$ cat src/rtl/reset_sequencer_if.sv
`timescale 1ns/1ps
// Signal bundle between the reset sequencer and the board/consumer side.
// master = sequencer (drives resets/status), slave = the side supplying lock, requests and acks.
interface reset_sequencer_if #(
    parameter int STAGES = 3
);
    logic              pll_locked;
    logic              soft_req;
    logic [STAGES-1:0] stage_ack;
    logic [STAGES-1:0] stage_reset;
    logic              seq_done;
    logic              fault;
    logic [2:0]        state;

    modport master (
        input  pll_locked, soft_req, stage_ack,
        output stage_reset, seq_done, fault, state
    );

    modport slave (
        output pll_locked, soft_req, stage_ack,
        input  stage_reset, seq_done, fault, state
    );
endinterface

$ cat src/rtl/reset_sequencer.sv
`timescale 1ns/1ps
// Multi-domain reset sequencer: filters PLL lock, then releases domains in order, each gated on its ack.
// All outputs registered (pll_locked adds 2 sync edges); no backpressure, restarts on lock loss, soft_req or ack timeout.
module reset_sequencer #(
    parameter int STAGES      = 3,
    parameter int STAGE_DELAY = 16,
    parameter int LOCK_FILTER = 8,
    parameter int ACK_TIMEOUT = 1024
) (
    input  logic              clk_in,
    input  logic              reset_n,
    reset_sequencer_if.master bus
);
    localparam logic [2:0] ASSERT_ALL = 3'd0;
    localparam logic [2:0] WAIT_LOCK  = 3'd1;
    localparam logic [2:0] DELAY      = 3'd2;
    localparam logic [2:0] WAIT_ACK   = 3'd3;
    localparam logic [2:0] RUN        = 3'd4;

    localparam int IDX_W = (STAGES > 1) ? $clog2(STAGES) : 1;
    localparam int DLY_W = $clog2(STAGE_DELAY + 1);
    localparam int LF_W  = $clog2(LOCK_FILTER + 1);
    localparam int TO_W  = $clog2(ACK_TIMEOUT + 1);

    // Each phase leaves on the edge its counter would reach the limit, so a
    // phase of N cycles occupies exactly N edges and counters never exceed N-1.
    localparam logic [DLY_W-1:0] DLY_LAST = DLY_W'(STAGE_DELAY - 1);
    localparam logic [LF_W-1:0]  LF_LAST  = LF_W'(LOCK_FILTER - 1);
    localparam logic [TO_W-1:0]  TO_LAST  = TO_W'(ACK_TIMEOUT - 1);
    localparam logic [IDX_W-1:0] IDX_LAST = IDX_W'(STAGES - 1);

    logic [2:0]        state_q, state_d;
    logic [IDX_W-1:0]  idx_q, idx_d;
    logic [DLY_W-1:0]  dcnt_q, dcnt_d;
    logic [LF_W-1:0]   lcnt_q, lcnt_d;
    logic [TO_W-1:0]   tcnt_q, tcnt_d;
    logic              sync1_q, sync2_q;
    logic [STAGES-1:0] stage_reset_q, stage_reset_d;
    logic              seq_done_q, seq_done_d;
    logic              fault_q, fault_d;
    logic              restart;

    assign restart = !sync2_q || bus.soft_req;

    always_comb begin
        state_d       = state_q;
        idx_d         = idx_q;
        dcnt_d        = dcnt_q;
        lcnt_d        = '0;
        tcnt_d        = tcnt_q;
        stage_reset_d = stage_reset_q;
        seq_done_d    = seq_done_q;
        fault_d       = fault_q;

        // Restart outranks timeout and ack; also catches the unused state codes.
        if (state_q != ASSERT_ALL && (restart || state_q > RUN)) begin
            state_d       = ASSERT_ALL;
            stage_reset_d = '1;
            seq_done_d    = 1'b0;
            dcnt_d        = '0;
        end else begin
            case (state_q)
                ASSERT_ALL: begin
                    stage_reset_d = '1;
                    seq_done_d    = 1'b0;
                    if (dcnt_q == DLY_LAST) begin
                        dcnt_d  = '0;
                        state_d = WAIT_LOCK;
                    end else begin
                        dcnt_d = dcnt_q + DLY_W'(1);
                    end
                end
                WAIT_LOCK: begin
                    // Lock is known high here; a low cycle is a restart handled above.
                    if (lcnt_q == LF_LAST) begin
                        idx_d   = '0;
                        dcnt_d  = '0;
                        state_d = DELAY;
                    end else begin
                        lcnt_d = lcnt_q + LF_W'(1);
                    end
                end
                DELAY: begin
                    if (dcnt_q == DLY_LAST) begin
                        stage_reset_d[idx_q] = 1'b0;
                        dcnt_d               = '0;
                        tcnt_d               = '0;
                        state_d              = WAIT_ACK;
                    end else begin
                        dcnt_d = dcnt_q + DLY_W'(1);
                    end
                end
                WAIT_ACK: begin
                    if (tcnt_q == TO_LAST) begin
                        fault_d       = 1'b1;
                        stage_reset_d = '1;
                        dcnt_d        = '0;
                        state_d       = ASSERT_ALL;
                    end else if (bus.stage_ack[idx_q]) begin
                        if (idx_q == IDX_LAST) begin
                            seq_done_d = 1'b1;
                            state_d    = RUN;
                        end else begin
                            idx_d   = idx_q + IDX_W'(1);
                            dcnt_d  = '0;
                            state_d = DELAY;
                        end
                    end else begin
                        tcnt_d = tcnt_q + TO_W'(1);
                    end
                end
                RUN:     state_d = RUN;
                default: state_d = ASSERT_ALL;
            endcase
        end
    end

    always_ff @(posedge clk_in or negedge reset_n) begin
        if (!reset_n) begin
            state_q       <= ASSERT_ALL;
            idx_q         <= '0;
            dcnt_q        <= '0;
            lcnt_q        <= '0;
            tcnt_q        <= '0;
            sync1_q       <= 1'b0;
            sync2_q       <= 1'b0;
            stage_reset_q <= '1;
            seq_done_q    <= 1'b0;
            fault_q       <= 1'b0;
        end else begin
            state_q       <= state_d;
            idx_q         <= idx_d;
            dcnt_q        <= dcnt_d;
            lcnt_q        <= lcnt_d;
            tcnt_q        <= tcnt_d;
            sync1_q       <= bus.pll_locked;
            sync2_q       <= sync1_q;
            stage_reset_q <= stage_reset_d;
            seq_done_q    <= seq_done_d;
            fault_q       <= fault_d;
        end
    end

    assign bus.stage_reset = stage_reset_q;
    assign bus.seq_done    = seq_done_q;
    assign bus.fault       = fault_q;
    assign bus.state       = state_q;
endmodule
$ cat src/flat_wrapper.sv
// flat-port wrapper written by rule: the top's interface ports become plain ports
module reset_sequencer_flat 
#(
    parameter int STAGES      = 3,
    parameter int STAGE_DELAY = 16,
    parameter int LOCK_FILTER = 8,
    parameter int ACK_TIMEOUT = 1024
)
  (clk_in, reset_n, bus_pll_locked, bus_soft_req, bus_stage_ack, bus_stage_reset, bus_seq_done, bus_fault, bus_state);
  reset_sequencer_if #(.STAGES(STAGES)) bus_i ();
  input  logic clk_in;
  input  logic reset_n;
  input wire logic [$bits(bus_i.pll_locked)-1:0] bus_pll_locked;
  input wire logic [$bits(bus_i.soft_req)-1:0] bus_soft_req;
  input wire logic [$bits(bus_i.stage_ack)-1:0] bus_stage_ack;
  output wire logic [$bits(bus_i.stage_reset)-1:0] bus_stage_reset;
  output wire logic [$bits(bus_i.seq_done)-1:0] bus_seq_done;
  output wire logic [$bits(bus_i.fault)-1:0] bus_fault;
  output wire logic [$bits(bus_i.state)-1:0] bus_state;
  assign bus_i.pll_locked = bus_pll_locked;
  assign bus_i.soft_req = bus_soft_req;
  assign bus_i.stage_ack = bus_stage_ack;
  assign bus_stage_reset = bus_i.stage_reset;
  assign bus_seq_done = bus_i.seq_done;
  assign bus_fault = bus_i.fault;
  assign bus_state = bus_i.state;
  reset_sequencer #(.STAGES(STAGES), .STAGE_DELAY(STAGE_DELAY), .LOCK_FILTER(LOCK_FILTER), .ACK_TIMEOUT(ACK_TIMEOUT)) u_core (.clk_in(clk_in), .reset_n(reset_n), .bus(bus_i));
endmodule
$ cat config.mk
export PLATFORM = asap7
export DESIGN_NAME = reset_sequencer_flat
export DESIGN_NICKNAME = d
export VERILOG_FILES = /design/src/rtl/reset_sequencer_if.sv /design/src/rtl/reset_sequencer.sv /design/src/flat_wrapper.sv
export SDC_FILE = /design/constraint.sdc
export NUM_CORES = 1
export LEC_CHECK = 0
export ABC_AREA = 0
export BUFFER_PORTS_ARGS = -buffer_cell BUFx2_ASAP7_75t_R
export CORE_ASPECT_RATIO = 1.1
export CORE_MARGIN = 1
export CORE_UTILIZATION = 65
export CORNER = WC
export DETAILED_ROUTE_END_ITERATION = 8
export GPL_TIMING_DRIVEN = 0
export PLACE_DENSITY_LB_ADDON = 0.08
export SETUP_SLACK_MARGIN = 50.0
export SLEW_MARGIN = 20
export SYNTH_ARGS = -nofsm -noshare
export SYNTH_HDL_FRONTEND = slang
export SYNTH_SLANG_ARGS = --single-unit
$ cat constraint.sdc
# times in ps, capacitances in fF
create_clock -name clk_in -period 1070 [get_ports clk_in]
set_input_delay 267.5 -clock clk_in [delete_from_list [all_inputs] [get_ports clk_in]]
set_output_delay 267.5 -clock clk_in [all_outputs]
set_load 2 [all_outputs]
$ cat asap7_excerpts/config.mk
# From asap7/config.mk (excerpt)
# The design's config.mk overrides what is set with ?=.
export DONT_USE_CELLS          = *x1p*_ASAP7* *xp*_ASAP7*
export DONT_USE_CELLS          += SDF* ICG*
export IO_PLACER_H             ?= M4
export IO_PLACER_V             ?= M5
export MIN_ROUTING_LAYER       ?= M2
export MIN_CLK_ROUTING_LAYER   ?= M4
export MAX_ROUTING_LAYER       ?= M7
$ cat asap7_excerpts/tech.lef
# From asap7/lef/asap7_tech_1x_201209.lef (excerpt)
LAYER M2
  TYPE ROUTING ;
  DIRECTION HORIZONTAL ;
  WIDTH 0.018 ;
  PITCH 0.045 0.036 ;
END M2
LAYER M3
  TYPE ROUTING ;
  DIRECTION VERTICAL ;
  PITCH 0.036 ;
  WIDTH 0.018 ;
END M3
LAYER M4
  TYPE ROUTING ;
  DIRECTION HORIZONTAL ;
  PITCH 0.048 ;
  WIDTH 0.024 ;
END M4
LAYER M5
  TYPE ROUTING ;
  DIRECTION VERTICAL ;
  PITCH 0.048 ;
  WIDTH 0.024 ;
END M5
LAYER M6
  TYPE ROUTING ;
  DIRECTION HORIZONTAL ;
  PITCH 0.064 ;
  WIDTH 0.032 ;
END M6
LAYER M7
  TYPE ROUTING ;
  DIRECTION VERTICAL ;
  PITCH 0.064 ;
  WIDTH 0.032 ;
  TYPE ROUTING ;
  DIRECTION VERTICAL ;
END M7
# From asap7/lef/asap7sc7p5t_28_R_1x_220121a.lef (excerpt)
SITE asap7sc7p5t
  CLASS CORE ;
  SIZE 0.054 BY 0.270 ;
END asap7sc7p5t
$ cat asap7_excerpts/setRC.tcl
# From asap7/setRC.tcl (excerpt)
# kohm/um and fF/um, for estimates until the routed wires are extracted.
set_layer_rc -layer M2 -resistance 4.62311E-02 -capacitance 1.84542E-01
set_layer_rc -layer M3 -resistance 3.63251E-02 -capacitance 1.53955E-01
set_layer_rc -layer M4 -resistance 2.03083E-02 -capacitance 1.89434E-01
set_layer_rc -layer M5 -resistance 1.93005E-02 -capacitance 1.71593E-01
set_layer_rc -layer M6 -resistance 1.18619E-02 -capacitance 1.76146E-01
set_layer_rc -layer M7 -resistance 1.25311E-02 -capacitance 1.47030E-01
set_wire_rc -signal -resistance 3.23151E-02 -capacitance 1.73323E-01
set_wire_rc -clock -resistance 5.13971E-02 -capacitance 1.44549E-01
$ cat asap7_excerpts/cells.lib
/* An excerpt, not the whole library; the values are those that the flow read. It holds, for a
   selection of cell families, the type with the most total area after synthesis of run 1. It also
   covers part of the worst setup path after layout of run 1. Delay tables are given for some arcs
   of that path. Further tables are examples, with their first few index points only. Units and
   nominal conditions, the same in each file, are given once. Everything else is left out. */
/* asap7/lib/NLDM/asap7sc7p5t_INVBUF_RVT_SS_nldm_220122.lib.gz */
library (asap7sc7p5t_INVBUF_RVT_SS_nldm_211120) {
  delay_model : table_lookup;
  capacitive_load_unit (1,ff);
  leakage_power_unit : "1pW";
  time_unit : "1ps";
  voltage_unit : "1V";
  input_threshold_pct_fall : 50;
  input_threshold_pct_rise : 50;
  nom_temperature : 100;
  nom_voltage : 0.63;
  output_threshold_pct_fall : 50;
  output_threshold_pct_rise : 50;
  slew_lower_threshold_pct_fall : 10;
  slew_lower_threshold_pct_rise : 10;
  slew_upper_threshold_pct_fall : 90;
  slew_upper_threshold_pct_rise : 90;
  operating_conditions (PVT_0P63V_100C) {
    process : 1;
    temperature : 100;
    voltage : 0.63;
  }
  lu_table_template (delay_template_7x7_x1) {
    variable_1 : input_net_transition;
    variable_2 : total_output_net_capacitance;
  }
  cell (BUFx2_ASAP7_75t_R) {
    area : 0.0729;
    pin (Y) {
      direction : output;
      function : "A";
      timing () {
        related_pin : "A";
        timing_sense : positive_unate;
        timing_type : combinational;
        cell_rise (delay_template_7x7_x1) {
          index_1 ("5, 10, 20, 40, 80, 160, 320");
          index_2 ("1.44, 2.88, 5.76, 11.52, 23.04, 46.08, 92.16");
          values ( \
            "24.4071, 29.7048, 39.3654, 58.0474, 95.0163, 168.819, 316.285", \
            "26.3042, 31.6256, 41.1868, 59.9505, 96.839, 170.67, 318.201", \
            "29.897, 35.1704, 44.8399, 63.53, 100.531, 174.337, 321.807", \
            "36.702, 41.9959, 51.6744, 70.2806, 107.291, 181.112, 328.579", \
            "46.8935, 52.3365, 62.1418, 80.8792, 117.768, 191.583, 339.081", \
            "60.9308, 66.7068, 76.5867, 95.437, 132.318, 205.994, 353.48", \
            "79.8397, 86.3696, 96.8407, 115.442, 152.355, 226.391, 373.977" \
          );
        }
      }
    }
    pin (A) {
      direction : input;
      capacitance : 0.5065;
      rise_capacitance : 0.5065;
      fall_capacitance : 0.506375;
    }
  }
  cell (INVx1_ASAP7_75t_R) {
    area : 0.04374;
    leakage_power () {
      value : 707.158;
    }
    pin (Y) {
      direction : output;
      function : "!A";
      timing () {
        related_pin : "A";
        timing_sense : negative_unate;
        timing_type : combinational;
        cell_rise (delay_template_7x7_x1) {
          index_1 ("5, 10, 20, 40, 80, 160, 320");
          index_2 ("0.72, 1.44, 2.88, 5.76, 11.52, 23.04, 46.08");
          values ( \
            "9.93603, 14.6233, 23.8787, 42.3144, 79.1168, 152.711, 299.817", \
            "11.7055, 16.4251, 25.6911, 44.1006, 80.8881, 154.471, 301.598", \
            "15.21, 20.0288, 29.3156, 47.7034, 84.4857, 158.116, 305.027", \
            "20.1677, 26.8262, 36.9058, 55.3468, 92.0173, 165.379, 312.396", \
            "26.7299, 36.0015, 49.924, 70.5385, 107.323, 180.453, 327.172", \
            "35.0102, 47.861, 67.3146, 96.2208, 137.845, 211.234, 357.597", \
            "45.5214, 63.2034, 89.6068, 130.32, 188.379, 272.288, 419.513" \
          );
        }
      }
    }
    pin (A) {
      direction : input;
      capacitance : 0.578766;
      rise_capacitance : 0.578766;
      fall_capacitance : 0.578112;
    }
  }
}
/* asap7/lib/NLDM/asap7sc7p5t_OA_RVT_SS_nldm_211120.lib.gz */
library (asap7sc7p5t_OA_RVT_SS_nldm_211120) {
  power_lut_template (power_template_7x7_x1) {
    variable_1 : input_transition_time;
    variable_2 : total_output_net_capacitance;
  }
  cell (OA211x2_ASAP7_75t_R) {
    area : 0.11664;
    leakage_power () {
      value : 2244.72;
    }
    pin (Y) {
      direction : output;
      function : "(A1 * B * C) + (A2 * B * C)";
      internal_power () {
        related_pin : "C";
        when : "(!A1 * A2 * B)";
        rise_power (power_template_7x7_x1) {
          index_1 ("5, 10");
          index_2 ("1.44, 2.88");
          values ( \
            "0.144204, 0.147983", \
            "0.143526, 0.147316" \
          );
        }
      }
    }
    pin (A1) {
      direction : input;
      capacitance : 0.452518;
      rise_capacitance : 0.450054;
      fall_capacitance : 0.452518;
    }
    pin (A2) {
      direction : input;
      capacitance : 0.481403;
      rise_capacitance : 0.481403;
      fall_capacitance : 0.480953;
    }
    pin (B) {
      direction : input;
      capacitance : 0.364942;
      rise_capacitance : 0.364942;
      fall_capacitance : 0.359935;
    }
    pin (C) {
      direction : input;
      capacitance : 0.375156;
      rise_capacitance : 0.375156;
      fall_capacitance : 0.368269;
    }
  }
}
/* asap7/lib/NLDM/asap7sc7p5t_SEQ_RVT_SS_nldm_220123.lib */
library (asap7sc7p5t_SEQ_RVT_SS_nldm_220123) {
  power_lut_template (passive_power_template_7x1) {
    variable_1 : input_transition_time;
  }
  cell (DFFASRHQNx1_ASAP7_75t_R) {
    area : 0.37908;
    leakage_power () {
      value : 4004.39;
    }
    pin (QN) {
      direction : output;
      function : "IQN";
    }
    pin (CLK) {
      direction : input;
      capacitance : 0.433982;
      rise_capacitance : 0.433982;
      fall_capacitance : 0.433396;
      internal_power () {
        when : "(!D * !RESETN * !SETN * !QN)";
        rise_power (passive_power_template_7x1) {
          index_1 ("5, 10");
          values ( \
            "0.212268, 0.210696" \
          );
        }
      }
    }
    pin (D) {
      direction : input;
      capacitance : 0.527811;
      rise_capacitance : 0.527811;
      fall_capacitance : 0.521693;
    }
    pin (RESETN) {
      direction : input;
      capacitance : 0.704025;
      rise_capacitance : 0.704025;
      fall_capacitance : 0.701066;
    }
    pin (SETN) {
      direction : input;
      capacitance : 1.02641;
      rise_capacitance : 1.02641;
      fall_capacitance : 1.0259;
    }
    ff (IQN,IQNN) {
      clear : "!SETN";
      clocked_on : "CLK";
      next_state : "!D";
      preset : "!RESETN";
    }
  }
}
/* asap7/lib/NLDM/asap7sc7p5t_SIMPLE_RVT_SS_nldm_211120.lib.gz */
library (asap7sc7p5t_SIMPLE_RVT_SS_nldm_211120) {
  cell (AND2x2_ASAP7_75t_R) {
    area : 0.08748;
    leakage_power () {
      value : 2258.46;
    }
    pin (Y) {
      direction : output;
      function : "(A * B)";
    }
    pin (A) {
      direction : input;
      capacitance : 0.447496;
      rise_capacitance : 0.447496;
      fall_capacitance : 0.437154;
    }
    pin (B) {
      direction : input;
      capacitance : 0.490388;
      rise_capacitance : 0.489888;
      fall_capacitance : 0.490388;
    }
  }
}
=== Yosys cells after proc, flatten, opt, wreduce, memory -nomap -nowiden ===
Index checks and enable logic that the tools add are counted.
W data, S select, Z words.

* Register bits: 32
* Input port bits: 7
* Output and inout bits: 8
* Logic and storage cells: 103

* $add $sub $neg: 4
* Magnitude comparators: 3
* Eq/ne operators: 23
* Multiplexer cells: 40
* Bitwise operators: 3
* Reductions and logical operators: 20

{| class="wikitable"
|+ Operators with widths
! operator !! count
|-
| $mux W11 || 3
|-
| $mux W3 || 10
|-
| $mux W5 || 6
|-
| $pmux W11 S2 || 1
|-
| $ne A3 B1 Y1 const B || 6
|-
| $pmux W3 S5 || 1
|-
| $pmux W5 S3 || 1
|-
| $mux W4 || 3
|-
| $reduce_and A4 Y1 || 3
|-
| $add A11 B1 Y11 const B || 1
|-
| $eq A11 B10 Y1 const B || 1
|-
| $pmux W3 S3 || 1
|-
| $mux W2 || 4
|-
| $reduce_bool A4 Y1 || 2
|-
| $eq A3 B2 Y1 const B || 2
|-
| $mux W1 || 6
|-
| $ne A2 B1 Y1 const B || 3
|-
| $ne A2 B2 Y1 const B || 3
|-
| $reduce_and A3 Y1 || 2
|-
| $reduce_and A6 Y1 || 1
|-
| $reduce_bool A3 Y1 || 2
|-
| $add A5 B1 Y5 const B || 1
|-
| $eq A5 B4 Y1 const B || 1
|-
| $reduce_and A5 Y1 || 1
|-
| other kinds (25) || 28
|}

=== Depth between registers and ports, before layout ===
Gate-level depths: netlist of run 1.

* Depth in word-level cells: 9
* Gate-level depth with buffers: 8
* Mapped depth without buffers: 5

=== Least setup slack after synthesis of run 1 ===
No wires, ideal clock.

* Path kind: input -> register
* From: input port bus_stage_ack[0]
* To: register u_core.tcnt_q[1]
* Library setup time: 42.5 ps
* Arrival time: 522.1 ps
* Data required time: 1027.5 ps
* Path slack: 505.4 ps
* Stages: 6
* Buffers on the path: 1
* Path through: AND2x2 > AO21x1 > AOI221x1 > BUFx2 > OA211x2 > OAI22x1

* Word-level cells in the longest chain between the ends: 4

{| class="wikitable"
|+ Ends and longest elaborated chain
! element !! RTL line !! text
|-
| from (decl) || flat_wrapper.sv:15 || <nowiki>input wire logic [$bits(bus_i.stage_ack)-1:0] bus_stage_ack;</nowiki>
|-
| $bmux W1 S2 || reset_sequencer.sv:99 || <nowiki>end else if (bus.stage_ack[idx_q]) begin</nowiki>
|-
| $mux W1 (implied by the code) || reset_sequencer.sv:99 ||
|-
| $ne A2 B2 Y1 (no source line) || - ||
|-
| $reduce_and A5 Y1 (no source line) || - ||
|-
| to (signal assigned) || reset_sequencer.sv:135 || <nowiki>tcnt_q <= tcnt_d;</nowiki>
|-
| to (decl) || reset_sequencer.sv:36 || <nowiki>logic [TO_W-1:0] tcnt_q, tcnt_d;</nowiki>
|}

No other way between the ends. The select of a mux whose other input is x is not followed.
A chain may end at the register's enable or synchronous reset.

=== Worst setup path after layout of run 1 ===
* From: register u_core.state_q[2] (netlist: u_core.bus.state[2])
* To: output port bus_state[2]

{| class="wikitable"
|+ RTL lines
! element !! RTL line !! text
|-
| from (decl) || reset_sequencer.sv:32 || <nowiki>logic [2:0] state_q, state_d;</nowiki>
|-
| from (signal assigned) || reset_sequencer.sv:131 || <nowiki>state_q <= state_d;</nowiki>
|-
| to (decl) || flat_wrapper.sv:19 || <nowiki>output wire logic [$bits(bus_i.state)-1:0] bus_state;</nowiki>
|}

No word-level cell between the ends.

=== The excerpt's cells in the synthesized netlist of run 1 ===
{| class="wikitable"
|+ Instances and area
! library cell !! count !! total area (µm²)
|-
| DFFASRHQNx1 || 32 || 12.131
|-
| OA211x2 || 12 || 1.400
|-
| INVx1 || 30 || 1.312
|-
| AND2x2 || 13 || 1.137
|-
| BUFx2 || 9 || 0.656
|-
| types not in the excerpt (24) || 123 || 12.889
|-
| all cells || 219 || 29.524
|}

=== Cell delays on the worst setup path of the routed design of run 1 ===
Extracted parasitics: loads include the wires, and delays are computed at the effective capacitance, not at the whole load.

* Path kind: register -> output
* Clock arrival at the launching flip-flop: 74.7 ps

{| class="wikitable"
|+ Arc by arc
! library cell !! arc !! edge in and out !! input wire delay (ps) !! slew at the input (ps) !! fanout !! load capacitance (fF) !! cell delay (ps)
|-
| DFFASRHQNx1 || CLK->QN || rise->fall || 0.0 || 45.6 || 1 || 0.58 || 92.5
|-
| BUFx2 || A->Y || fall->fall || 0.0 || 32.4 || 9 || 6.32 || 50.7
|-
| INVx1 || A->Y || fall->rise || 0.4 || 40.4 || 7 || 4.90 || 49.7
|-
| BUFx2 || A->Y || rise->rise || 0.1 || 78.8 || 1 || 2.11 || 49.1
|}

* Arrival time: 317.4 ps
* Data required time: 802.5 ps
* Path slack: 485.1 ps

==> results_tabular.tex, run 1 <==
\begin{tabular}{lr}
\hline
Metric & Value \\
\hline
\multicolumn{2}{l}{\textbf{Clock tree}} \\
CTS tree & done \\
H-Tree Level Count & 2 \\
Clock sinks & 32 \\
Post-CTS resize count & 0 \\
TritonCTS buffer count & 5 \\
Library cell used as clock root buffer & BUFx2\_ASAP7\_75t\_R \\
Maximum count of clock buffers along a single path & 2 \\
Clock insertion delay at the later pin of the skew report & 77 ps \\
Post CTS Setup Buffer Count & 0 \\
Reg clk slew, reported paths & 50 ps \\
Post-CTS Hold Buffers & 0 \\
\multicolumn{2}{l}{\textbf{Setup path}} \\
CP arrival & approximately 320 ps \\
CP Capture Type & output port \\
Required time at the worst-slack endpoint & approximately 800 ps \\
Worst-path fanout max & 9 \\
Worst Setup Path Type & flop to output port \\
Internal reg-to-reg setup slack & approximately 520 ps \\
Launching element type of the critical path & flop \\
\multicolumn{2}{l}{\textbf{Cells and area}} \\
Final cell count without fillers & roughly 320 \\
Most frequent cells in the layout & DFFASRHQNx1\_ASAP7\_75t\_R (32), TIEHIx1\_ASAP7\_75t\_R (32), INVx1\_ASAP7\_75t\_R (30) \\
Number of inserted filler cells in the final layout & around 230 \\
Total number of nets in the final design & 278 \\
Diode count & 0 \\
Share of post-route cells with drive strength above 1 & 0.305 \\
Area delta synth->final & 15.4\% \\
\multicolumn{2}{l}{\textbf{Route}} \\
Drt first pass iters & 4 \\
Post-route antenna net violation count & 0 \\
M2 WL & 178 um \\
Routed M4 length & about 50 um \\
Total length of routed wires & 498 um \\
Via density & about 6.7 \\
M3 routed WL & $\sim$260 um \\
Overall via count from detail\_route & between 2000 and 2500 \\
Routed wire per std cell & roughly 1.5 um \\
First-iteration detailed-routing DRC count & between 60 and 70 \\
DRC & 0 \\
\multicolumn{2}{l}{\textbf{Flow run}} \\
Max cap viols & 0 \\
\multicolumn{2}{l}{\textbf{Timing}} \\
Hold Vio Cnt, Final & 0 \\
Post-route setup slack & 485 ps \\
Tmin final & $\sim$580 ps \\
Total Negative Setup Slacks & 0 ps \\
Number of pins with negative max-slew slack in the final report & 0 \\
Smallest hold slack & approximately 67 ps \\
Final Cycle Share & 0.547 \\
Least-Margin Pin Slew & 212 ps \\
Tightest slew margin relative to the limit & 0.337 \\
Clock tree skew after final layout & $\sim$7.8 ps \\
Setup-failing EPs final & 0 \\
RSZ-0062 raised after global routing & false \\
Max Freq & 1.71 GHz \\
\multicolumn{2}{l}{\textbf{GRT}} \\
Wire length of the first global-routing pass & about 850 um \\
Vias in the first global route & just under 2000 \\
Aggregate global routing overflow & 0 \\
Pin count of the biggest net entering global routing & 33 \\
M4 routing resource usage after global routing & 0.0257 \\
Overall routing resource usage & 0.0887 \\
GR peak layer & M2 \\
M3 layer usage reported by global route & 0.184 \\
Global-route M2 utilization & 0.197 \\
\multicolumn{2}{l}{\textbf{Power and ir drop}} \\
Worst vdd rail ir drop & 616 uV \\
Pwr dens & 2830 nW/um\^{}2 \\
Static Leakage & 359 nW \\
\multicolumn{2}{l}{\textbf{Logic synthesis}} \\
Cell variety after synth & 29 \\
Part of the Yosys area used for sequential elements & 0.411 \\
Largest cells by area after synthesis & DFFASRHQNx1\_ASAP7\_75t\_R (41\%), OA211x2\_ASAP7\_75t\_R (4.7\%), INVx1\_ASAP7\_75t\_R (4.4\%) \\
Total of flip-flops plus latches after synthesis & 32 \\
Count of warnings emitted by yosys & 1 \\
Post-Synthesis Cells & about 220 \\
Portion of synthesized cell area occupied by the leading cell type & 0.411 \\
Proportion of synthesized flip-flops having asynchronous set or reset & 1.00 \\
Cell taking the most area after synthesis & DFFASRHQNx1\_ASAP7\_75t\_R \\
Mapped Avg Cell Area & about 0.13 um\^{}2 \\
Top flip-flop cell by instance count after synthesis & DFFASRHQNx1\_ASAP7\_75t\_R \\
Post-synth design cell area & just under 30 um\^{}2 \\
\multicolumn{2}{l}{\textbf{Floorplan}} \\
Vert. Die Dim & just over 9 um \\
I/O pin count & 15 \\
Horizontal extent of the die & between 8 and 9 um \\
Site Rows & 25 \\
DIE AREA & 76.4 um\^{}2 \\
Effective utilization at floorplan & 0.686 \\
Core footprint & $\sim$43 um\^{}2 \\
\multicolumn{2}{l}{\textbf{Placement}} \\
Quantity of I/O buffers inserted on ports & 14 \\
DP Worst Slack & 450 ps \\
Detailed-placement wirelength estimate & approximately 350 um \\
Routability-driven placement congestion ratio & between 0.5 and 0.6 \\
Placed cell count & roughly 310 \\
\multicolumn{2}{l}{\textbf{Run status}} \\
Outcome & finished, final reports clean \\
\multicolumn{2}{l}{\textbf{Hold path}} \\
HP Class & flop to flop \\
\hline
\end{tabular}
-- state kept, by name (all words and copies together) (netlist names), 2 cells and up --
signal,cells
u_core.tcnt_q,11
u_core.dcnt_q,5
u_core.lcnt_q,4
u_core.bus.stage_reset,3
u_core.bus.state,3
u_core.idx_q,2
-- per-layer routing --
layer  up-vias  share of wire
M1         839              -
M2        1178           0.36
M3         133           0.51
M4          14           0.10
M5           0          0.024
M6           0              0
M7           -              0
-- cells in the mapped netlist, types with 3 or more instances --
library cell / number
AND2x2_ASAP7_75t_R: 13
OAI22x1_ASAP7_75t_R: 7
AND3x1_ASAP7_75t_R: 13
OR3x1_ASAP7_75t_R: 11
XOR2x2_ASAP7_75t_R: 3
OA21x2_ASAP7_75t_R: 9
DFFASRHQNx1_ASAP7_75t_R: 32
NOR2x1_ASAP7_75t_R: 7
INVx1_ASAP7_75t_R: 30
NAND2x1_ASAP7_75t_R: 11
AO21x1_ASAP7_75t_R: 13
AOI21x1_ASAP7_75t_R: 4
OA211x2_ASAP7_75t_R: 12
OR5x1_ASAP7_75t_R: 5
OAI21x1_ASAP7_75t_R: 9
OR4x1_ASAP7_75t_R: 4
OR2x2_ASAP7_75t_R: 8
BUFx2_ASAP7_75t_R: 9
-- worst max-delay path: stages, from the launching register on --
cell                     delay (ps)
DFFASRHQNx1_ASAP7_75t_R          92
BUFx2_ASAP7_75t_R                51
INVx1_ASAP7_75t_R                50
BUFx2_ASAP7_75t_R                49
-- path summary, 6_finish.rpt --
| check | startpoint | to | cells after the start |
|---|---|---|---|
| worst max-delay path | u_core.bus.state[2] | bus_state[2] | 3 |
| max in group asynchronous | reset_n | u_core.bus.stage_reset[0] | 1 |
| min in group asynchronous | reset_n | u_core.tcnt_q[9] | 1 |
| worst min register to register | u_core.sync1_q | u_core.sync2_q | 1 |
| worst max register to register | u_core.tcnt_q[1] | u_core.dcnt_q[3] | 7 |
| worst min-delay path | u_core.sync1_q | u_core.sync2_q | 1 |
-- cell type report --
| class | count | area [um^2] | share of cell area |
|---|---|---|---|
| buffer | 13 | 1.12 | 0.0329 |
| clock buffer | 7 | 0.642 | 0.0188 |
| clock inverter | 1 | 0.0729 | 0.00214 |
| inverter | 30 | 1.31 | 0.0385 |
| multi-input combinational | 143 | 14.9 | 0.438 |
| sequential | 32 | 12.1 | 0.356 |
| tap | 50 | 1.46 | 0.0428 |
| tie | 32 | 1.40 | 0.0411 |
| timing repair buffer | 14 | 1.02 | 0.0300 |
-- stage by stage --
step,utilization,instance area (um^2),total power [mW]
2_1_floorplan,-,30.9,0.0734
3_3_place_gp,0.776,33.4,0.0787
3_5_place_dp,0.776,33.4,0.0791
4_1_cts,0.792,34.1,0.0960
5_1_grt,0.792,34.1,0.0997
6_report,0.792,34.1,0.0963
-- logic make-up (layout without fill, tap and decap cells) --
family                 after synthesis  count (layout)  share of synthesized area
AND/OR/NAND/NOR                     76              76                      0.235
XOR/XNOR                             3               3                     0.0163
other                                1              32                    0.00148
buffers and inverters               43              65                     0.0825
AO/OA/AOI/OAI                       64              64                      0.254
flip-flops                          32              32                      0.411
-- where the power goes --
| part | internal (mW) | switching, mW | total (mW) |
|---|---|---|---|
| sequential | 0.0296 | 0.00533 | 0.0351 |
| combinational | 0.0218 | 0.0219 | 0.0439 |
| clock | 0.00780 | 0.00949 | 0.0173 |
No activity file was read; power rests on OpenSTA's default activity.
==> run 2, diff against run 1 <==
--- a/config.mk
+++ b/config.mk
@@ -5,11 +5,11 @@
 export SDC_FILE = /design/constraint.sdc
 export NUM_CORES = 1
 export LEC_CHECK = 0
-export ABC_AREA = 0
+export ABC_AREA = 1
 export BUFFER_PORTS_ARGS = -buffer_cell BUFx2_ASAP7_75t_R
 export CORE_ASPECT_RATIO = 1.1
 export CORE_MARGIN = 1
-export CORE_UTILIZATION = 65
+export CORE_UTILIZATION = 55
 export CORNER = WC
 export DETAILED_ROUTE_END_ITERATION = 8
 export GPL_TIMING_DRIVEN = 0
==> constraint.sdc (replaced) <==
# times in ps, capacitances in fF
create_clock -name clk_in -period 480 [get_ports clk_in]
set_input_delay 120 -clock clk_in [delete_from_list [all_inputs] [get_ports clk_in]]
set_output_delay 120 -clock clk_in [all_outputs]
set_load 2 [all_outputs]
==> run 2 against run 1 <==
Die area is 20% higher; flip-flop and latch count is the same; sequential share of layout area down 3.9 points; via count shrank 2.7%; worst hold slack worse by 29 ps; first-iteration DRC count decreased by 94%; global-route usage is 1.6 points lower; critical path type is now flop to flop; critical endpoint is now u_core.tcnt_q[8].
==> results_tabular.tex, run 2 <==
\begin{tabular}{lr}
\hline
Metric & Value \\
\hline
\multicolumn{2}{l}{\textbf{Setup path}} \\
CP arrival & 461 ps (+144 ps) \\
Worst-path fanout max & 10 (+1) \\
Worst Setup Path Type & flop to flop \\
Internal reg-to-reg setup slack & 62 ps (-455 ps) \\
Required time at the worst-slack endpoint & 524 ps (-279 ps) \\
CP Capture Type & flop \\
Launching element type of the critical path & flop \\
\multicolumn{2}{l}{\textbf{Route}} \\
Post-route antenna net violation count & 0 (unchanged) \\
DRC & 0 (unchanged) \\
First-iteration detailed-routing DRC count & 4 (-94\%) \\
Via density & 5.62 (-16\%) \\
Routed wire per std cell & 1.35 um (-13\%) \\
Drt first pass iters & 4 (unchanged) \\
Total length of routed wires & 505 um (+1.4\%) \\
Overall via count from detail\_route & 2106 (-2.7\%) \\
\multicolumn{2}{l}{\textbf{Timing}} \\
RSZ-0062 raised after global routing & false \\
Final Cycle Share & 0.870 \\
Post-route setup slack & 62.5 ps (-423 ps) \\
Least-Margin Pin Slew & 224 ps (+11.3 ps) \\
Max Freq & approximately 2.4 GHz \\
Setup-failing EPs final & 0 (unchanged) \\
Hold Vio Cnt, Final & 0 (unchanged) \\
Tmin final & around 420 ps \\
Tightest slew margin relative to the limit & 0.301 (-0.0353) \\
Total Negative Setup Slacks & 0 ps (unchanged) \\
Clock tree skew after final layout & 6.95 ps (-0.818 ps) \\
Number of pins with negative max-slew slack in the final report & 0 (unchanged) \\
\multicolumn{2}{l}{\textbf{Floorplan}} \\
I/O pin count & 15 (unchanged) \\
Core footprint & 56.2 um\^{}2 (+31\%) \\
Effective utilization at floorplan & 0.560 (-0.126) \\
Horizontal extent of the die & 9.22 um (+9.4\%) \\
Site Rows & 29 (+16\%) \\
Vert. Die Dim & 9.94 um (+9.6\%) \\
DIE AREA & 91.6 um\^{}2 (+20\%) \\
\multicolumn{2}{l}{\textbf{Cells and area}} \\
Total number of nets in the final design & 323 (+16\%) \\
Finished Cell Area & 38.2 um\^{}2 (+12\%) \\
Area delta synth->final & 21.4\% \\
Top Registers & u\_core.tcnt\_q: 11 flops, u\_core.dcnt\_q: 5 flops, u\_core.lcnt\_q: 4 flops \\
Commonest non-fill, non-tap cell in the layout & BUFx2\_ASAP7\_75t\_R \\
Diode count & 0 (unchanged) \\
Register with the most flip-flops & u\_core.tcnt\_q \\
Final cell count without fillers & 375 (+16\%) \\
Largest register FFs & 11 (unchanged) \\
Share of post-route cells with drive strength above 1 & 0.281 (-0.0244) \\
Most frequent cells in the layout & BUFx2\_ASAP7\_75t\_R (42), OAI21x1\_ASAP7\_75t\_R (34), NAND2x1\_ASAP7\_75t\_R (33) \\
\multicolumn{2}{l}{\textbf{GRT}} \\
Pin count of the biggest net entering global routing & 33 (unchanged) \\
Aggregate global routing overflow & 0 (unchanged) \\
M3 layer usage reported by global route & 0.148 (-0.0353) \\
Vias in the first global route & 1990 (+1.0\%) \\
M4 routing resource usage after global routing & 0.0216 (-0.00401) \\
Wire length of the first global-routing pass & 871 um (+2.4\%) \\
GR peak layer & M2 \\
Overall routing resource usage & 0.0728 (-0.0159) \\
Global-route M2 utilization & 0.164 (-0.0330) \\
\multicolumn{2}{l}{\textbf{Clock tree}} \\
Post-CTS Hold Buffers & 0 (unchanged) \\
Maximum count of clock buffers along a single path & 2 (unchanged) \\
H-Tree Level Count & 2 (unchanged) \\
Clock insertion delay at the later pin of the skew report & 75 ps (about the same) \\
Library cell used as clock root buffer & BUFx2\_ASAP7\_75t\_R \\
CTS tree & done \\
TritonCTS buffer count & 5 (unchanged) \\
Reg clk slew, reported paths & 44 ps (-5 ps) \\
Clock sinks & 32 (unchanged) \\
\multicolumn{2}{l}{\textbf{Power and ir drop}} \\
Worst vdd rail ir drop & 1840 uV (+200\%) \\
Static Leakage & 392 nW (+9.4\%) \\
Pwr dens & 7760 nW/um\^{}2 (+170\%) \\
\multicolumn{2}{l}{\textbf{Logic synthesis}} \\
Most frequent cells after synthesis & INVx1\_ASAP7\_75t\_R (34), OAI21x1\_ASAP7\_75t\_R (34), NAND2x1\_ASAP7\_75t\_R (33), DFFASRHQNx1\_ASAP7\_75t\_R (32), NOR2x1\_ASAP7\_75t\_R (30) \\
Cell taking the most area after synthesis & DFFASRHQNx1\_ASAP7\_75t\_R \\
Mapped Avg Cell Area & 0.131 um\^{}2 (-2.6\%) \\
Post-Synthesis Cells & 240 (+9.6\%) \\
Proportion of synthesized flip-flops having asynchronous set or reset & 1.00 (unchanged) \\
Part of the Yosys area used for sequential elements & 0.385 (-0.0259) \\
Largest cells by area after synthesis & DFFASRHQNx1\_ASAP7\_75t\_R (39\%), OAI21x1\_ASAP7\_75t\_R (13\%), NAND2x1\_ASAP7\_75t\_R (9.2\%) \\
Cell variety after synth & 28 (-3.4\%) \\
Count of warnings emitted by yosys & 1 (unchanged) \\
Top flip-flop cell by instance count after synthesis & DFFASRHQNx1\_ASAP7\_75t\_R \\
Portion of synthesized cell area occupied by the leading cell type & 0.385 (-0.0259) \\
Post-synth design cell area & 31.5 um\^{}2 (+6.7\%) \\
Total of flip-flops plus latches after synthesis & 32 (unchanged) \\
\multicolumn{2}{l}{\textbf{Placement}} \\
Placed inst area & 35.6 um\^{}2 (+6.6\%) \\
Quantity of I/O buffers inserted on ports & 14 (unchanged) \\
Routability-driven placement congestion ratio & 0.518 (-0.78\%) \\
Placed cell count & 343 (+9.2\%) \\
Detailed-placement wirelength estimate & 379 um (+6.9\%) \\
DP Worst Slack & -40.7 ps (-490 ps) \\
\multicolumn{2}{l}{\textbf{Run status}} \\
Outcome & finished, final reports clean \\
\multicolumn{2}{l}{\textbf{Hold path}} \\
HP Class & input port to flop \\
\multicolumn{2}{l}{\textbf{Flow run}} \\
Max cap viols & 0 (unchanged) \\
\hline
\end{tabular}
run 2: changes by cell type in the layout (fill, tap and decap cells not counted), sizes merged, moves of 6 or more:
cell | before | now
NOR2 | 7 | 34
NAND2 | 11 | 36
OAI21 | 9 | 34
BUF | 34 | 53
OA211 | 12 | 0
OR3 | 11 | 2
AOI21 | 4 | 12
AND3 | 13 | 6
OAI22 | 7 | 0
OR2 | 8 | 1
INV | 31 | 37
run 2: cell type report:
cell class              instances  area (um^2)
plain buffers                   7        0.889
clock buffers                   8        0.685
fillers                       310         18.0
inverters                      37         1.71
multi-input cells             163         16.9
flip-flops and latches         32         12.1
well taps                      58         1.69
tie cells                      32         1.40
repair buffers                 38         2.86
run 2: final timing paths:
check | depth (start not counted) | to | start
worst max-delay path | 9 | u_core.tcnt_q[8] | u_core.bus.state[2]
worst min-delay path | 1 | u_core.sync1_q | bus_pll_locked
worst max register to register | 9 | u_core.tcnt_q[8] | u_core.bus.state[2]
worst min register to register | 1 | u_core.sync2_q | u_core.sync1_q
max in group asynchronous | 1 | u_core.bus.stage_reset[2] | reset_n
min in group asynchronous | 1 | u_core.idx_q[0] | reset_n
run 2: kinds of logic after synthesis:
group	synth area share
fa+ha+maj	0.00416
buf+inv	0.0782
xor+xnor	0.0204
flops	0.385
other cells	0.00139
simple gates	0.292
compound gates	0.218
run 2: power breakdown:
part	leakage [nW]	internal (mW)	switching (mW)	total, mW
sequential	70.4	0.0762	0.0125	0.0887
clock	9.90	0.0169	0.0197	0.0366
combinational	312	0.0706	0.101	0.172
run 2: timing repair:
item                                    4_1_cts  5_1_grt
resized for setup                             4        4
pin swaps                                     5        4
endpoints found under the setup margin       24       15
setup buffers                                16        8
run 2: layer usage:
metal,part of all wire,wire [um]
M3,0.51,257
M2,0.40,200
M7,0,0
M6,0,0
M4,0.071,36
M5,0.020,10
run 2: worst max-delay path: stages (launching register included):
cell and delay, ps:
DFFASRHQNx1_ASAP7_75t_R 102, BUFx6f_ASAP7_75t_R 41, INVx3_ASAP7_75t_R 14, NOR3x1_ASAP7_75t_R 23, NAND2x1_ASAP7_75t_R 34, NOR2x1_ASAP7_75t_R 37
AOI21x1_ASAP7_75t_R 41, NOR2x2_ASAP7_75t_R 36, BUFx12f_ASAP7_75t_R 39, OAI21x1_ASAP7_75t_R 18
run 2: stage by stage:
step | hold WS, ps | util | total power, mW
CTS | 35.6 | 0.668 | 0.292
detailed placement | 70.5 | 0.633 | 0.244
finish | 38.3 | 0.680 | 0.297
global placement | 68.0 | 0.633 | 0.242
floorplan | 67.2 | - | 0.224
global route | 30.2 | 0.680 | 0.310
==> run 3, diff against run 2 <==
--- a/config.mk
+++ b/config.mk
@@ -5,11 +5,10 @@
 export SDC_FILE = /design/constraint.sdc
 export NUM_CORES = 1
 export LEC_CHECK = 0
-export ABC_AREA = 1
 export BUFFER_PORTS_ARGS = -buffer_cell BUFx2_ASAP7_75t_R
 export CORE_ASPECT_RATIO = 1.1
 export CORE_MARGIN = 1
-export CORE_UTILIZATION = 55
+export CORE_UTILIZATION = 54
 export CORNER = WC
 export DETAILED_ROUTE_END_ITERATION = 8
 export GPL_TIMING_DRIVEN = 0
==> run 3 against run 2 <==
The run now ends with setup timing unresolved; wire length rose by 8.7%; maximum frequency fell by 15%; die area fell by 3.6%; via count rose by 5.6%; sequential share of layout area rose by 1.9 points.
==> results_tabular.tex, run 3 (synthesis gave the netlist of run 1 again) <==
\begin{tabular}{lr}
\hline
Metric & Value \\
\hline
\multicolumn{2}{l}{\textbf{Run status}} \\
Outcome & finished with violations \\
Failing checks & setup timing \\
\multicolumn{2}{l}{\textbf{Cells and area}} \\
Diode count & 0 (unchanged) \\
Commonest non-fill, non-tap cell in the layout & BUFx2\_ASAP7\_75t\_R \\
Share of post-route cells with drive strength above 1 & 0.372 (+0.0908) \\
Finished Cell Area & 36.1 um\^{}2 (-5.7\%) \\
Total number of nets in the final design & 294 (-9.0\%) \\
Area delta synth->final & 22.1\% \\
Most frequent cells in the layout & BUFx2\_ASAP7\_75t\_R (33), DFFASRHQNx1\_ASAP7\_75t\_R (32), TIEHIx1\_ASAP7\_75t\_R (32) \\
Largest register FFs & 11 (unchanged) \\
Top Registers & u\_core.tcnt\_q: 11 flops, u\_core.dcnt\_q: 5 flops, u\_core.lcnt\_q: 4 flops \\
Register with the most flip-flops & u\_core.tcnt\_q \\
\multicolumn{2}{l}{\textbf{Route}} \\
Overall via count from detail\_route & 2224 (+5.6\%) \\
Routed wire per std cell & 1.60 um (+19\%) \\
Post-route antenna net violation count & 0 (unchanged) \\
Drt first pass iters & 4 (unchanged) \\
DRC & 0 (unchanged) \\
Via density & 6.47 (+15\%) \\
First-iteration detailed-routing DRC count & 44 (+40) \\
Total length of routed wires & 549 um (+8.7\%) \\
\multicolumn{2}{l}{\textbf{Timing}} \\
Least-Margin Pin Slew & 218 ps (-5.33 ps) \\
Final Cycle Share & 1.02 (+0.154) \\
Tmin final & 492 ps (+74.1 ps) \\
Post-route setup slack & -11.6 ps (-74.1 ps) \\
Hold Vio Cnt, Final & 0 (unchanged) \\
Smallest hold slack & 38.0 ps (-0.307 ps) \\
Max Freq & 2.03 GHz (-15\%) \\
Number of pins with negative max-slew slack in the final report & 0 (unchanged) \\
Clock tree skew after final layout & 7.19 ps (+0.238 ps) \\
Tightest slew margin relative to the limit & 0.318 (+0.0167) \\
RSZ-0062 raised after global routing & true \\
Setup-failing EPs final & 3 (+3) \\
\multicolumn{2}{l}{\textbf{GRT}} \\
Aggregate global routing overflow & 0 (unchanged) \\
Overall routing resource usage & 0.0808 (+0.00801) \\
Vias in the first global route & 2117 (+6.4\%) \\
Wire length of the first global-routing pass & 921 um (+5.7\%) \\
M4 routing resource usage after global routing & 0.0227 (+0.00107) \\
M3 layer usage reported by global route & 0.173 (+0.0249) \\
Global-route M2 utilization & 0.171 (+0.00702) \\
GR peak layer & M3 \\
Pin count of the biggest net entering global routing & 33 (unchanged) \\
\multicolumn{2}{l}{\textbf{Setup path}} \\
Required time at the worst-slack endpoint & 558 ps (+34 ps) \\
Worst Setup Path Type & flop to flop \\
CP arrival & 569 ps (+108 ps) \\
CP Capture Type & flop \\
Launching element type of the critical path & flop \\
Worst-path fanout max & 5 (-5) \\
\multicolumn{2}{l}{\textbf{Placement}} \\
Placed inst area & 33.6 um\^{}2 (-5.5\%) \\
Quantity of I/O buffers inserted on ports & 14 (unchanged) \\
Routability-driven placement congestion ratio & 0.527 (+1.7\%) \\
Detailed-placement wirelength estimate & 391 um (+3.0\%) \\
\multicolumn{2}{l}{\textbf{Floorplan}} \\
Vert. Die Dim & 9.76 um (-1.8\%) \\
DIE AREA & 88.3 um\^{}2 (-3.6\%) \\
Core footprint & 53.1 um\^{}2 (-5.6\%) \\
Effective utilization at floorplan & 0.556 (-0.00396) \\
I/O pin count & 15 (unchanged) \\
Site Rows & 28 (-3.4\%) \\
Horizontal extent of the die & 9.05 um (-1.8\%) \\
\multicolumn{2}{l}{\textbf{Clock tree}} \\
H-Tree Level Count & 2 (unchanged) \\
TritonCTS buffer count & 5 (unchanged) \\
Reg clk slew, reported paths & 45 ps (about the same) \\
Post-CTS Hold Buffers & 0 (unchanged) \\
Library cell used as clock root buffer & BUFx2\_ASAP7\_75t\_R \\
Clock sinks & 32 (unchanged) \\
Clock insertion delay at the later pin of the skew report & 75 ps (about the same) \\
Maximum count of clock buffers along a single path & 2 (unchanged) \\
CTS tree & done \\
\multicolumn{2}{l}{\textbf{Power and ir drop}} \\
Static Leakage & 410 nW (+4.5\%) \\
Worst vdd rail ir drop & 1300 uV (-29\%) \\
Pwr dens & 6210 nW/um\^{}2 (-20\%) \\
\multicolumn{2}{l}{\textbf{Flow run}} \\
Max cap viols & 0 (unchanged) \\
\multicolumn{2}{l}{\textbf{Hold path}} \\
HP Class & input port to flop \\
\hline
\end{tabular}
-- run 3: worst max-delay path, stage by stage, from the launching register on --
cell                     delay, ps
DFFASRHQNx1_ASAP7_75t_R        100
BUFx6f_ASAP7_75t_R              34
OR5x1_ASAP7_75t_R               66
BUFx6f_ASAP7_75t_R              32
OR5x1_ASAP7_75t_R               78
OA211x2_ASAP7_75t_R             60
OA21x2_ASAP7_75t_R              46
AO32x1_ASAP7_75t_R              49
BUFx3_ASAP7_75t_R               28
-- run 3: per-layer routing --
metal	wire length [um]	share of wire
M6	0	0
M7	0	0
M2	190	0.35
M5	16	0.029
M4	48	0.087
M3	294	0.54
-- run 3: final cells by class --
class | count | area, um^2
inverters | 30 | 1.36
plain buffers | 13 | 1.25
flip-flops and latches | 32 | 12.1
well taps | 56 | 1.63
clock buffers | 8 | 0.685
fillers | 318 | 17.0
repair buffers | 30 | 2.48
tie cells | 32 | 1.40
multi-input cells | 143 | 15.1
-- run 3: through the flow --
stage	total power [mW]	cells	setup TNS, ps	utilization	setup slack [ps]
2_1_floorplan	0.165	250	-99.7	-	-34.5
4_1_cts	0.223	341	-47.1	0.671	-9.80
5_1_grt	0.233	344	-97.9	0.679	-17.2
3_3_place_gp	0.177	320	-533	0.634	-69.6
3_5_place_dp	0.178	320	-545	0.634	-69.0
6_report	0.224	344	-27.3	0.679	-11.6
-- run 3: path summary, 6_finish.rpt --
check                                 start                        end  slack, ps  depth (start not counted)
max                        u_core.tcnt_q[0]           u_core.dcnt_q[2]        -12                          8
min                          bus_pll_locked             u_core.sync1_q         38                          1
min in group asynchronous           reset_n           u_core.tcnt_q[2]         77                          1
max in group asynchronous           reset_n  u_core.bus.stage_reset[0]        295                          1
max reg2reg                u_core.tcnt_q[0]           u_core.dcnt_q[2]        -12                          8
min reg2reg                  u_core.sync1_q             u_core.sync2_q         68                          1
-- run 3: where the power goes --
group	internal (mW)	switching (mW)	leakage, nW
sequential	0.0661	0.0101	73.1
clock	0.0169	0.0192	9.90
combinational	0.0569	0.0541	327
-- run 3: what timing repair did --
action                                  4_1_cts  5_1_grt
cloned                                        1        1
setup buffers                                12        2
gates resized for setup                       7       10
endpoints found under the setup margin       26       26
pin swaps                                    14        8
